--- config.mk ---
export PLATFORM = ihp-sg13g2
export DESIGN_NAME = collision_scheduler
export DESIGN_NICKNAME = d
export VERILOG_FILES = /design/src/rtl/stg_pkg.sv /design/src/rtl/diff_square.sv /design/src/rtl/collision_scheduler.sv
export SDC_FILE = /design/constraint.sdc
export NUM_CORES = 1
export LEC_CHECK = 0
export ABC_AREA = 1
export BUFFER_PORTS_ARGS = -buffer_cell sg13g2_buf_1
export CAP_MARGIN = 30
export CORE_AREA = 35 35 197 360
export CTS_BUF_LIST = sg13g2_buf_2 sg13g2_buf_4 sg13g2_buf_8
export DETAILED_ROUTE_END_ITERATION = 8
export DIE_AREA = 0 0 232 395
export SETUP_SLACK_MARGIN = 0.2
export SYNTH_ARGS = -nofsm -noshare
export SYNTH_HDL_FRONTEND = slang
export SYNTH_SLANG_ARGS = --single-unit
--- constraint.sdc ---
create_clock -name clk -period 9 [get_ports clk]
set_clock_uncertainty 0.2 [all_clocks]
set_input_delay 0.45 -clock clk [delete_from_list [all_inputs] [get_ports clk]]
set_output_delay 0.45 -clock clk [all_outputs]
set_load 0.02 [all_outputs]
--- src/rtl/stg_pkg.sv ---
// Shared types and constants for the STG playfield collision logic.
// Latency: n/a (declarations only).
// Backpressure: n/a.
package stg_pkg;

    localparam int COORD_W = 10;

    typedef enum logic [3:0] {
        ST_IDLE,
        ST_BOX,
        ST_MOON_DX,
        ST_MOON_DY,
        ST_BUL_REQ,
        ST_BUL_WAIT,
        ST_BUL_DX,
        ST_BUL_DY,
        ST_DONE
    } state_e;

    // hit_src codes
    localparam logic [1:0] HIT_BOSS   = 2'd0;
    localparam logic [1:0] HIT_MOON   = 2'd1;
    localparam logic [1:0] HIT_BULLET = 2'd2;
    localparam logic [1:0] HIT_NONE   = 2'd3;

    // Hecatia hitbox: hx-11 <= px < hx+12, hy-19 <= py < hy+20.
    // 12-bit signed so the box edges never wrap near the playfield border.
    localparam logic signed [11:0] BOX_X_LO = 12'sd11;
    localparam logic signed [11:0] BOX_X_HI = 12'sd12;
    localparam logic signed [11:0] BOX_Y_LO = 12'sd19;
    localparam logic signed [11:0] BOX_Y_HI = 12'sd20;

endpackage

--- src/rtl/diff_square.sv ---
// Squared difference of two unsigned coordinates: sq_o = (a_i - b_i)^2.
// Latency: combinational.
// Backpressure: none.
// Ports: a_i, b_i - unsigned coordinates; sq_o - unsigned square, exact (no wrap).
module diff_square
    import stg_pkg::*;
(
    input  logic [COORD_W-1:0]   a_i,
    input  logic [COORD_W-1:0]   b_i,
    output logic [2*COORD_W-1:0] sq_o
);

    logic signed [COORD_W:0] diff;
    logic        [COORD_W:0] neg_diff;
    logic        [COORD_W-1:0] mag;

    // One extra bit keeps the difference exact; its magnitude always fits COORD_W bits.
    assign diff     = $signed({1'b0, a_i}) - $signed({1'b0, b_i});
    assign neg_diff = -diff;
    assign mag      = diff[COORD_W] ? neg_diff[COORD_W-1:0] : diff[COORD_W-1:0];
    assign sq_o     = {{COORD_W{1'b0}}, mag} * {{COORD_W{1'b0}}, mag};

endmodule

--- src/rtl/collision_scheduler.sv ---
// Per-frame collision sequencer: snapshot, boss box, moon and bullet distance checks, one prioritised hit.
// Latency: done/hit at 4*NUM_BULLETS+4 cycles after the accepted frame_start; fixed regardless of slot validity.
// Backpressure: none; frame_start while busy is dropped and flagged on overrun.
// Ports: clk/rst (sync, active-high); frame_start strobe; player/moon/hecatia coordinates;
//        bul_addr out with bul_x/bul_y/bul_valid returned one cycle later;
//        busy, done, hit, hit_src, hit_idx, invuln, overrun status.
module collision_scheduler
    import stg_pkg::*;
#(
    parameter int NUM_BULLETS   = 16,
    parameter int MOON_R2       = 3600,
    parameter int BULLET_R2     = 64,
    parameter int INVULN_FRAMES = 120
) (
    input  logic                           clk,
    input  logic                           rst,
    input  logic                           frame_start,
    input  logic [COORD_W-1:0]             player_x,
    input  logic [COORD_W-1:0]             player_y,
    input  logic [COORD_W-1:0]             moon_x,
    input  logic [COORD_W-1:0]             moon_y,
    input  logic [COORD_W-1:0]             hecatia_x,
    input  logic [COORD_W-1:0]             hecatia_y,
    output logic [$clog2(NUM_BULLETS)-1:0] bul_addr,
    input  logic [COORD_W-1:0]             bul_x,
    input  logic [COORD_W-1:0]             bul_y,
    input  logic                           bul_valid,
    output logic                           busy,
    output logic                           done,
    output logic                           hit,
    output logic [1:0]                     hit_src,
    output logic [$clog2(NUM_BULLETS)-1:0] hit_idx,
    output logic                           invuln,
    output logic                           overrun
);

    localparam int IDX_W = $clog2(NUM_BULLETS);
    localparam int CNT_W = $clog2(INVULN_FRAMES + 2);
    localparam logic [20:0]      MOON_R2_W = 21'(MOON_R2);
    localparam logic [20:0]      BUL_R2_W  = 21'(BULLET_R2);
    localparam logic [IDX_W-1:0] LAST_IDX  = IDX_W'(NUM_BULLETS - 1);
    localparam logic [CNT_W-1:0] INV_LOAD  = CNT_W'(INVULN_FRAMES);

    state_e               state_q, state_d;
    logic [COORD_W-1:0]   px_q, py_q, mx_q, my_q, hx_q, hy_q;
    logic [COORD_W-1:0]   bx_q, by_q;
    logic                 bv_q;
    logic [20:0]          acc_q;
    logic                 found_q, found_d;
    logic [1:0]           src_q, src_d;
    logic [IDX_W-1:0]     idx_q, idx_d;
    logic [IDX_W-1:0]     addr_q;
    logic [CNT_W-1:0]     cnt_q;
    logic                 inv_snap_q;
    logic                 done_q, hit_q, overrun_q;
    logic [1:0]           hit_src_q;
    logic [IDX_W-1:0]     hit_idx_q;

    logic [COORD_W-1:0]   sq_a, sq_b;
    logic [2*COORD_W-1:0] sq;
    logic [20:0]          sum;
    logic                 in_box;
    logic                 accept, last_slot, cnt_load, cnt_dec;
    logic signed [11:0]   px_s, py_s, hx_s, hy_s;

    // Single shared squaring unit; the state picks which pair it sees.
    always_comb begin
        sq_a = '0;
        sq_b = '0;
        case (state_q)
            ST_MOON_DX: begin sq_a = px_q; sq_b = mx_q; end
            ST_MOON_DY: begin sq_a = py_q; sq_b = my_q; end
            ST_BUL_DX:  begin sq_a = px_q; sq_b = bx_q; end
            ST_BUL_DY:  begin sq_a = py_q; sq_b = by_q; end
            default:    ;
        endcase
    end

    diff_square u_diff_square (
        .a_i  (sq_a),
        .b_i  (sq_b),
        .sq_o (sq)
    );

    assign sum = acc_q + {1'b0, sq};

    assign px_s = $signed({2'b00, px_q});
    assign py_s = $signed({2'b00, py_q});
    assign hx_s = $signed({2'b00, hx_q});
    assign hy_s = $signed({2'b00, hy_q});

    assign in_box = (px_s >= hx_s - BOX_X_LO) && (px_s < hx_s + BOX_X_HI) &&
                    (py_s >= hy_s - BOX_Y_LO) && (py_s < hy_s + BOX_Y_HI);

    always_comb begin
        state_d = state_q;
        case (state_q)
            ST_IDLE:     if (frame_start) state_d = ST_BOX;
            ST_BOX:      state_d = ST_MOON_DX;
            ST_MOON_DX:  state_d = ST_MOON_DY;
            ST_MOON_DY:  state_d = ST_BUL_REQ;
            ST_BUL_REQ:  state_d = ST_BUL_WAIT;
            ST_BUL_WAIT: state_d = ST_BUL_DX;
            ST_BUL_DX:   state_d = ST_BUL_DY;
            ST_BUL_DY:   state_d = (addr_q == LAST_IDX) ? ST_DONE : ST_BUL_REQ;
            default:     state_d = ST_IDLE;
        endcase
    end

    // Hit accumulator: a source is only recorded while nothing higher has hit,
    // which gives boss > moon > lowest bullet index by scan order alone.
    always_comb begin
        found_d = found_q;
        src_d   = src_q;
        idx_d   = idx_q;
        case (state_q)
            ST_IDLE: begin
                if (frame_start) begin
                    found_d = 1'b0;
                    src_d   = HIT_NONE;
                    idx_d   = '0;
                end
            end
            ST_BOX: begin
                if (in_box) begin
                    found_d = 1'b1;
                    src_d   = HIT_BOSS;
                end
            end
            ST_MOON_DY: begin
                if (!found_q && (sum < MOON_R2_W)) begin
                    found_d = 1'b1;
                    src_d   = HIT_MOON;
                end
            end
            ST_BUL_DY: begin
                if (!found_q && bv_q && (sum < BUL_R2_W)) begin
                    found_d = 1'b1;
                    src_d   = HIT_BULLET;
                    idx_d   = addr_q;
                end
            end
            default: ;
        endcase
    end

    // The frame outcome is resolved on the last bullet step so done, hit and
    // the new hit_src/hit_idx all appear together in the DONE cycle.
    // Invulnerability is judged as it stood when the frame was accepted, so the
    // strobe that brings the counter to zero still shields its own frame.
    assign last_slot = (state_q == ST_BUL_DY) && (addr_q == LAST_IDX);
    assign accept    = last_slot && found_d && !inv_snap_q;
    assign cnt_load  = accept;
    assign cnt_dec   = (state_q == ST_IDLE) && frame_start && (cnt_q != '0);

    always_ff @(posedge clk) begin
        if (rst) begin
            state_q    <= ST_IDLE;
            px_q       <= '0;
            py_q       <= '0;
            mx_q       <= '0;
            my_q       <= '0;
            hx_q       <= '0;
            hy_q       <= '0;
            bx_q       <= '0;
            by_q       <= '0;
            bv_q       <= 1'b0;
            acc_q      <= '0;
            found_q    <= 1'b0;
            src_q      <= HIT_NONE;
            idx_q      <= '0;
            addr_q     <= '0;
            cnt_q      <= '0;
            inv_snap_q <= 1'b0;
            done_q     <= 1'b0;
            hit_q      <= 1'b0;
            overrun_q  <= 1'b0;
            hit_src_q  <= HIT_NONE;
            hit_idx_q  <= '0;
        end else begin
            state_q   <= state_d;
            found_q   <= found_d;
            src_q     <= src_d;
            idx_q     <= idx_d;
            done_q    <= last_slot;
            hit_q     <= accept;
            overrun_q <= frame_start && (state_q != ST_IDLE);

            if (cnt_load) begin
                cnt_q <= INV_LOAD;
            end else if (cnt_dec) begin
                cnt_q <= cnt_q - CNT_W'(1);
            end

            case (state_q)
                ST_IDLE: begin
                    if (frame_start) begin
                        px_q       <= player_x;
                        py_q       <= player_y;
                        mx_q       <= moon_x;
                        my_q       <= moon_y;
                        hx_q       <= hecatia_x;
                        hy_q       <= hecatia_y;
                        addr_q     <= '0;
                        inv_snap_q <= (cnt_q != '0);
                    end
                end
                ST_MOON_DX, ST_BUL_DX: acc_q <= {1'b0, sq};
                ST_BUL_WAIT: begin
                    bx_q <= bul_x;
                    by_q <= bul_y;
                    bv_q <= bul_valid;
                end
                ST_BUL_DY: addr_q <= addr_q + IDX_W'(1);
                default: ;
            endcase

            if (last_slot) begin
                if (accept) begin
                    hit_src_q <= src_d;
                    hit_idx_q <= (src_d == HIT_BULLET) ? idx_d : '0;
                end else begin
                    hit_src_q <= HIT_NONE;
                    hit_idx_q <= '0;
                end
            end
        end
    end

    assign bul_addr = addr_q;
    assign busy     = (state_q != ST_IDLE);
    assign done     = done_q;
    assign hit      = hit_q;
    assign hit_src  = hit_src_q;
    assign hit_idx  = hit_idx_q;
    assign invuln   = (cnt_q != '0);
    assign overrun  = overrun_q;

endmodule

**Word-level counts from Yosys, hierarchy flattened**

Cells that the tools add are included.

- Flip-flop bits (word level): 133
- Input bits: 84
- Output and inout bits: 15
- Logic and storage cells: 99

- Add/subtract/negate cells: 9
- Multiply operators: 1
- Order comparisons: 6
- Equal/unequal tests: 10
- Muxes and demuxes: 26
- Reductions and logical operators: 24

Operators with widths:

| kind | number |
|---|---|
| 10-bit case mux with 4 select lines | 1 |
| 4-bit case mux with 8 select lines | 1 |
| 4-bit two-way mux | 7 |
| 11-bit >= comparator | 2 |
| 10-bit by 11-bit < comparator with 1-bit output | 2 |
| 20-bit by 20-bit adder with 21-bit output | 1 |
| 21-bit by 12-bit < comparator with 1-bit output (second input constant) | 1 |
| 21-bit by 7-bit < comparator with 1-bit output (second input constant) | 1 |
| 10-bit by 10-bit multiplier with 20-bit output | 1 |
| 10-bit case mux with 2 select lines | 1 |
| 4-bit by 3-bit equality test with 1-bit output (second input constant) | 4 |
| 4-bit case mux with 2 select lines | 2 |
| 7-bit two-way mux | 2 |
| 1-bit logical AND | 12 |
| 10-bit by 4-bit adder with 11-bit output (second input constant) | 1 |
| 10-bit by 5-bit adder with 11-bit output (second input constant) | 1 |
| 10-bit by 10-bit subtractor with 11-bit output | 1 |
| 10-bit by 4-bit subtractor with 11-bit output (second input constant) | 1 |
| 10-bit by 5-bit subtractor with 11-bit output (second input constant) | 1 |
| 10-bit two-way mux | 1 |
| 2-bit two-way mux | 5 |
| 10-bit negation | 1 |
| 4-bit by 2-bit equality test with 1-bit output (second input constant) | 2 |
| 2-bit case mux with 4 select lines | 1 |
| 15 further kinds | 23 |

**Depth between registers and ports, before layout**

- Depth after elaboration: 15
- Mapped depth: 69
- Mapped depth without buffers: 65

**Modules after synthesis**

Synthesis repeated with hierarchy kept, for this count alone.

- Cell total of the unflattened synthesis: 1712
- Area total of the unflattened synthesis: 20141.9 um^2

By module, submodules not included:

| module | times used | cells an instance | area each (um^2) |
|---|---|---|---|
| collision_scheduler | 1 | 1029 | 14004.1 |
| diff_square | 1 | 683 | 6137.8 |

**Worst setup path before layout**

Ideal clock, no wire load.

- Kind: register to register
- Start: register state_q[1]
- End: register hit_src_q[0] (netlist: hit_src[0])
- Library setup time: 0.123 ns
- Arrival: 4.766 ns
- Required time: 8.677 ns
- Path slack: 3.911 ns
- Stages on the path, launching flop included: 63
- Path buffers: 8
- Cell sequence: dfrbpq_1 buf_8 nand2_2 nor2_2 inv_4 nor2_2 buf_8 nand2_2 o21ai_1 nor2_2 xnor2_1 nand2_2 nand2_2 nand2_2 nand2_2 nand2_2 nand3_1 nand3_1 [... 27 more ...] inv_1 nand2_1 nand2_1 nand2_1 nand2_2 nand2_1 nand2_1 xnor2_1 nand2_1 a21oi_1 nor2b_2 nand4_1 nand2_2 nand2_2 a21oi_2 a21oi_2 a21oi_1 nand2_1

- Cells in the longest elaborated chain, start to end: 15
- Elaborated cells on any way between the ends: 29
- Classes of those cells: add/sub (3); mul (1); order compare (2); eq/ne (5); mux (10); reduce/logical (8)

RTL lines:

| what | line | source |
|---|---|---|
| from (decl) | collision_scheduler.sv:44 | `state_e state_q, state_d;` |
| from (signal assigned) | collision_scheduler.sv:181 | `state_q <= state_d;` |
| 4-bit by 2-bit equality test with 1-bit output (tied with other cells) | collision_scheduler.sv:70 | `case (state_q)` |
| 2-bit OR reduction (no source line) | -- |  |
| 10-bit case mux with 2 select lines | collision_scheduler.sv:70 |  |
| 10-bit by 10-bit subtractor with 11-bit output | diff_square.sv:18 | `assign diff = $signed({1'b0, a_i}) - $signed({1'b0, b_i});` |
| 10-bit negation | diff_square.sv:19 | `assign neg_diff = -diff;` |
| 10-bit two-way mux | diff_square.sv:20 | `assign mag = diff[COORD_W] ? neg_diff[COORD_W-1:0] : diff[COORD_W-1:0];` |
| 10-bit by 10-bit multiplier with 20-bit output | diff_square.sv:21 | `assign sq_o = {{COORD_W{1'b0}}, mag} * {{COORD_W{1'b0}}, mag};` |
| 20-bit by 20-bit adder with 21-bit output | collision_scheduler.sv:85 | `assign sum = acc_q + {1'b0, sq};` |
| 21-bit by 7-bit < comparator with 1-bit output / 21-bit by 12-bit < comparator with 1-bit output (equally long branches) | collision_scheduler.sv:137, collision_scheduler.sv:131 |  |
| 1-bit logical AND, on equally long branches | collision_scheduler.sv:137, collision_scheduler.sv:131 |  |
| 1-bit two-way mux, on equally long branches | collision_scheduler.sv:137, collision_scheduler.sv:131 |  |
| 1-bit case mux with 4 select lines | collision_scheduler.sv:116 | `case (state_q)` |
| 1-bit logical AND (2 in series) | collision_scheduler.sv:152 | `assign accept = last_slot && found_d && !inv_snap_q;` |
| 2-bit two-way mux | collision_scheduler.sv:219 | `if (accept) begin` |
| to (signal assigned) | collision_scheduler.sv:220 | `hit_src_q <= src_d;` |
| to (decl) | collision_scheduler.sv:56 | `logic [1:0] hit_src_q;` |

Parallel ways exist; a longest one is shown, timed or not.
A chain may end at the register's enable or synchronous reset.

**Final worst setup path**

- Start: register state_q[1]
- End: register hit_idx_q[0] (netlist: hit_idx[0])

- Cells in the longest elaborated chain, start to end: 15
- Elaborated cells on any way between the ends: 33
- Classes of those cells: add/sub (3); mul (1); order compare (2); eq/ne (6); mux (13); reduce/logical (8)

RTL lines:

| what | line | source |
|---|---|---|
| 4-bit by 2-bit equality test with 1-bit output (tied with other cells) | collision_scheduler.sv:70 |  |
| 2-bit OR reduction (no source line) | -- |  |
| 10-bit case mux with 2 select lines | collision_scheduler.sv:70 |  |
| 10-bit by 10-bit subtractor with 11-bit output | diff_square.sv:18 |  |
| 10-bit negation | diff_square.sv:19 |  |
| 10-bit two-way mux | diff_square.sv:20 |  |
| 10-bit by 10-bit multiplier with 20-bit output | diff_square.sv:21 |  |
| 20-bit by 20-bit adder with 21-bit output | collision_scheduler.sv:85 |  |
| 21-bit by 7-bit < comparator with 1-bit output / 21-bit by 12-bit < comparator with 1-bit output (equally long branches) | collision_scheduler.sv:137, collision_scheduler.sv:131 |  |
| 1-bit logical AND, on equally long branches | collision_scheduler.sv:137, collision_scheduler.sv:131 |  |
| 2-bit two-way mux (tied with other cells) | collision_scheduler.sv:137 | `if (!found_q && bv_q && (sum < BUL_R2_W)) begin` |
| 2-bit case mux with 4 select lines / 1-bit case mux with 4 select lines (equally long branches) | collision_scheduler.sv:116 |  |
| 2-bit equality test / 1-bit logical AND (equally long branches) | collision_scheduler.sv:221, collision_scheduler.sv:152 |  |
| 4-bit two-way mux / 1-bit logical AND (equally long branches) | collision_scheduler.sv:221, collision_scheduler.sv:152 |  |
| 4-bit two-way mux | collision_scheduler.sv:219 |  |
| to (signal assigned) | collision_scheduler.sv:221 | `hit_idx_q <= (src_d == HIT_BULLET) ? idx_d : '0;` |
| to (decl) | collision_scheduler.sv:57 | `logic [IDX_W-1:0] hit_idx_q;` |

Parallel ways exist; a longest one is shown, timed or not.

==> flow_metrics.env <==
export IMPL_cp_top_family="simple AND/OR/NAND/NOR gates"
export IMPL_r2r_start="state_q[1]$_SDFFE_PP0P_"
export IMPL_vdd_ir_drop_max_mv=6.20
export IMPL_start_kind="register"
export IMPL_gr_max_usage_layer="Metal2"
export IMPL_clock_latency_ps=310
export IMPL_hpwlAfterDp_um=40600
export IMPL_dieArea_mm2=0.0916
export IMPL_viasPerCell=5.86
export IMPL_r2r_cells=51
export IMPL_grt_overflow_total=0
export IMPL_cts_tree="done"
export IMPL_critPathMaxFanout=8
export IMPL_p_leak_uw=1.88
export IMPL_final_nets=2112
export IMPL_avgSynthCellArea_um2=11.6
export IMPL_critPathLaunch="state_q[1]$_SDFFE_PP0P_"
export IMPL_path_clk_slew_ps=20
export IMPL_setup_violations=0
export IMPL_crit_arrival_ps=6930
export IMPL_grt_use_metal3=0.0819
export IMPL_io_pins=99
export IMPL_max_clock_freq_ghz=0.144
export IMPL_yosys_area_top_type_share=0.313
export IMPL_grt_max_degree=17
export IMPL_start_util=0.394
export IMPL_cap_violations=0
export IMPL_syn_inst=1773
export IMPL_fin_util=0.441
export IMPL_status="complete, but fails checks"
export IMPL_yosysSeqAreaShare=0.313
export IMPL_h_tree_depth=5
export IMPL_antenna_left=0
export IMPL_tns_ps=0
export IMPL_cp_num_buf_inv=8
export IMPL_diodes=0
export IMPL_use_metal4=0.00854
export IMPL_ys_warn_count=1
export IMPL_routedWlPerCell_um=23.4
export IMPL_critPathKind="reg2reg"
export IMPL_failed_checks="fanout limit"
export IMPL_antenna_found_initial=0
export IMPL_slew_limit_headroom=0.829
export IMPL_drtIter0Drc=718
export IMPL_hold_viol=0
export IMPL_cp_slowest_cell="xnor2_1"
export IMPL_crit_top_cell="nand2_2"
export IMPL_portBuffers=98
export IMPL_grt_pass1_vias=10800
export IMPL_post_cts_resize_count=0
export IMPL_yosys_top_cells_area="dfrbpq_1 31%, nand2_1 12%, nand3_1 8.0%"
export IMPL_drv_fanout=1
export IMPL_required_ps=8980
export IMPL_cts_sinks=131
export IMPL_syn_to_final_growth_pct=12.0
export IMPL_postCtsSetupBuffers=0
export IMPL_grt_use_metal2=0.195
export IMPL_endpoint_kind="register"
export IMPL_power_density_mw_per_mm2=133
export IMPL_ys_types=33
export IMPL_ys_ff_latch=131
export IMPL_cts_buffers=49
export IMPL_crit_reg2reg_capture="hit_idx[0]$_SDFFE_PP0P_"
export IMPL_cts_path_max_buffers=3
export IMPL_ys_flop_type="dfrbpq_1"
export IMPL_tightestPinTransition_ps=429
export IMPL_first_pass_iters=4
export IMPL_num_tap_cells=0
export IMPL_via_count=11900
export IMPL_drive_gt1_frac=0.0734
export IMPL_cp_depth=51
export IMPL_hp_class="reg2reg"
export IMPL_drc=0
export IMPL_yosysTopAreaCell="dfrbpq_1"
export IMPL_core_area_mm2=0.0520
export IMPL_row_count=85
export IMPL_whs_ps=84.8
export IMPL_grt_pass1_wl_um=72400
export IMPL_rsz0062_at_grt="false"
export IMPL_slowest_delay_ps=330
export IMPL_fp_dieW_um=232
export IMPL_maxSlewViolCount=0
export IMPL_period_share=0.772
export IMPL_holdBufCountCts=0
export IMPL_synth_common_cells="329 x nand2_1, 248 x inv_1, 180 x nand3_1, 175 x a21oi_1, 139 x o21ai_1"
export IMPL_wl_um=47500
export IMPL_critPathCapture="hit_idx[0]$_SDFFE_PP0P_"
export IMPL_die_h_um=395
export IMPL_period_minus_slack_ps=6950
export IMPL_grt_use_total=0.0682
export IMPL_root_buffer="buf_8"
export IMPL_r2r_setup_slack_ps=2050
export IMPL_gp_congestion=0.520
export IMPL_yosysMostFrequentCell="nand2_1"
export IMPL_syn_area_mm2=0.0205
## how the worst min path moves through the flow
stage	from	endpoint	slack (ps)	depth (start not counted)
6_report	by_q[1]$_SDFFE_PP0P_	by_q[1]$_SDFFE_PP0P_	80	2
5_1_grt	moon_x[9]	mx_q[9]$_SDFFE_PP0P_	60	3
4_1_cts	moon_y[4]	my_q[4]$_SDFFE_PP0P_	80	3
3_5_place_dp	bx_q[7]$_SDFFE_PP0P_	bx_q[7]$_SDFFE_PP0P_	80	2
3_3_place_gp	bx_q[7]$_SDFFE_PP0P_	bx_q[7]$_SDFFE_PP0P_	80	2
2_1_floorplan	bv_q$_SDFFE_PP0P_	bv_q$_SDFFE_PP0P_	70	2
## tightest hold or removal path, cell delays in order (launching register included)
cell      delay (ps)
dfrbpq_1         170
inv_1             30
a21oi_1           50
## flip-flops by register name (all words and copies together) (netlist names), 7 cells and up
| name | flops |
|---|---|
| acc_q | 18 |
| bx_q | 10 |
| by_q | 10 |
| hx_q | 10 |
| hy_q | 10 |
| mx_q | 10 |
| my_q | 10 |
| px_q | 10 |
| py_q | 10 |
| cnt_q | 7 |
## cell type report
cell class | instances | area, µm²
Clock buffer | 49 | 1160
Clock inverter | 3 | 16.3
Fill cell | 3386 | 29000
Inverter | 265 | 1490
Multi-Input combinational cell | 1294 | 11800
Sequential cell | 131 | 6420
Tie cell | 131 | 951
Timing Repair Buffer | 156 | 1130
## stage by stage
step	std cells	power (µW)	cell area (µm²)	setup slack, ps
after global placement	1977	2420	21800	2190
final	2029	3050	22900	2050
after floorplan	1903	2140	21400	3910
after detailed placement	1977	2450	21800	2090
after global routing	2029	3280	22900	1360
after CTS	2029	3050	22900	2090
## power breakdown
group,switching (µW),internal (µW),total [µW]
clock,197,398,597
sequential,29.6,862,892
combinational,1030,535,1560
## per-layer routing
layer   up-vias  wire length, µm
Metal1     6174                -
Metal4        0             4210
Metal5        -                0
Metal2     5210            27100
Metal3      497            16200
## layout by cell type (no fill, tap or decap), types with 57 or more instances in the layout
| cell | Yosys | layout |
|---|---|---|
| nand2_2 | 57 | 57 |
| nor2_1 | 133 | 133 |
| buf_1 | 56 | 156 |
| tiehi | 1 | 131 |
| inv_1 | 248 | 251 |
| nand2_1 | 329 | 329 |
| a21oi_1 | 175 | 175 |
| xnor2_1 | 77 | 77 |
| o21ai_1 | 139 | 139 |
| dfrbpq_1 | 131 | 131 |
| nand3_1 | 180 | 180 |
## kinds of logic after synthesis
group | Yosys count | share of synthesized area
buffers and inverters | 347 | 0.112
flip-flops | 131 | 0.313
other | 1 | 0.000354
XOR/XNOR | 99 | 0.0702
AO/OA/AOI/OAI | 363 | 0.167
AND/OR/NAND/NOR | 832 | 0.338
Note: power is estimated with default switching activity, not from simulation.
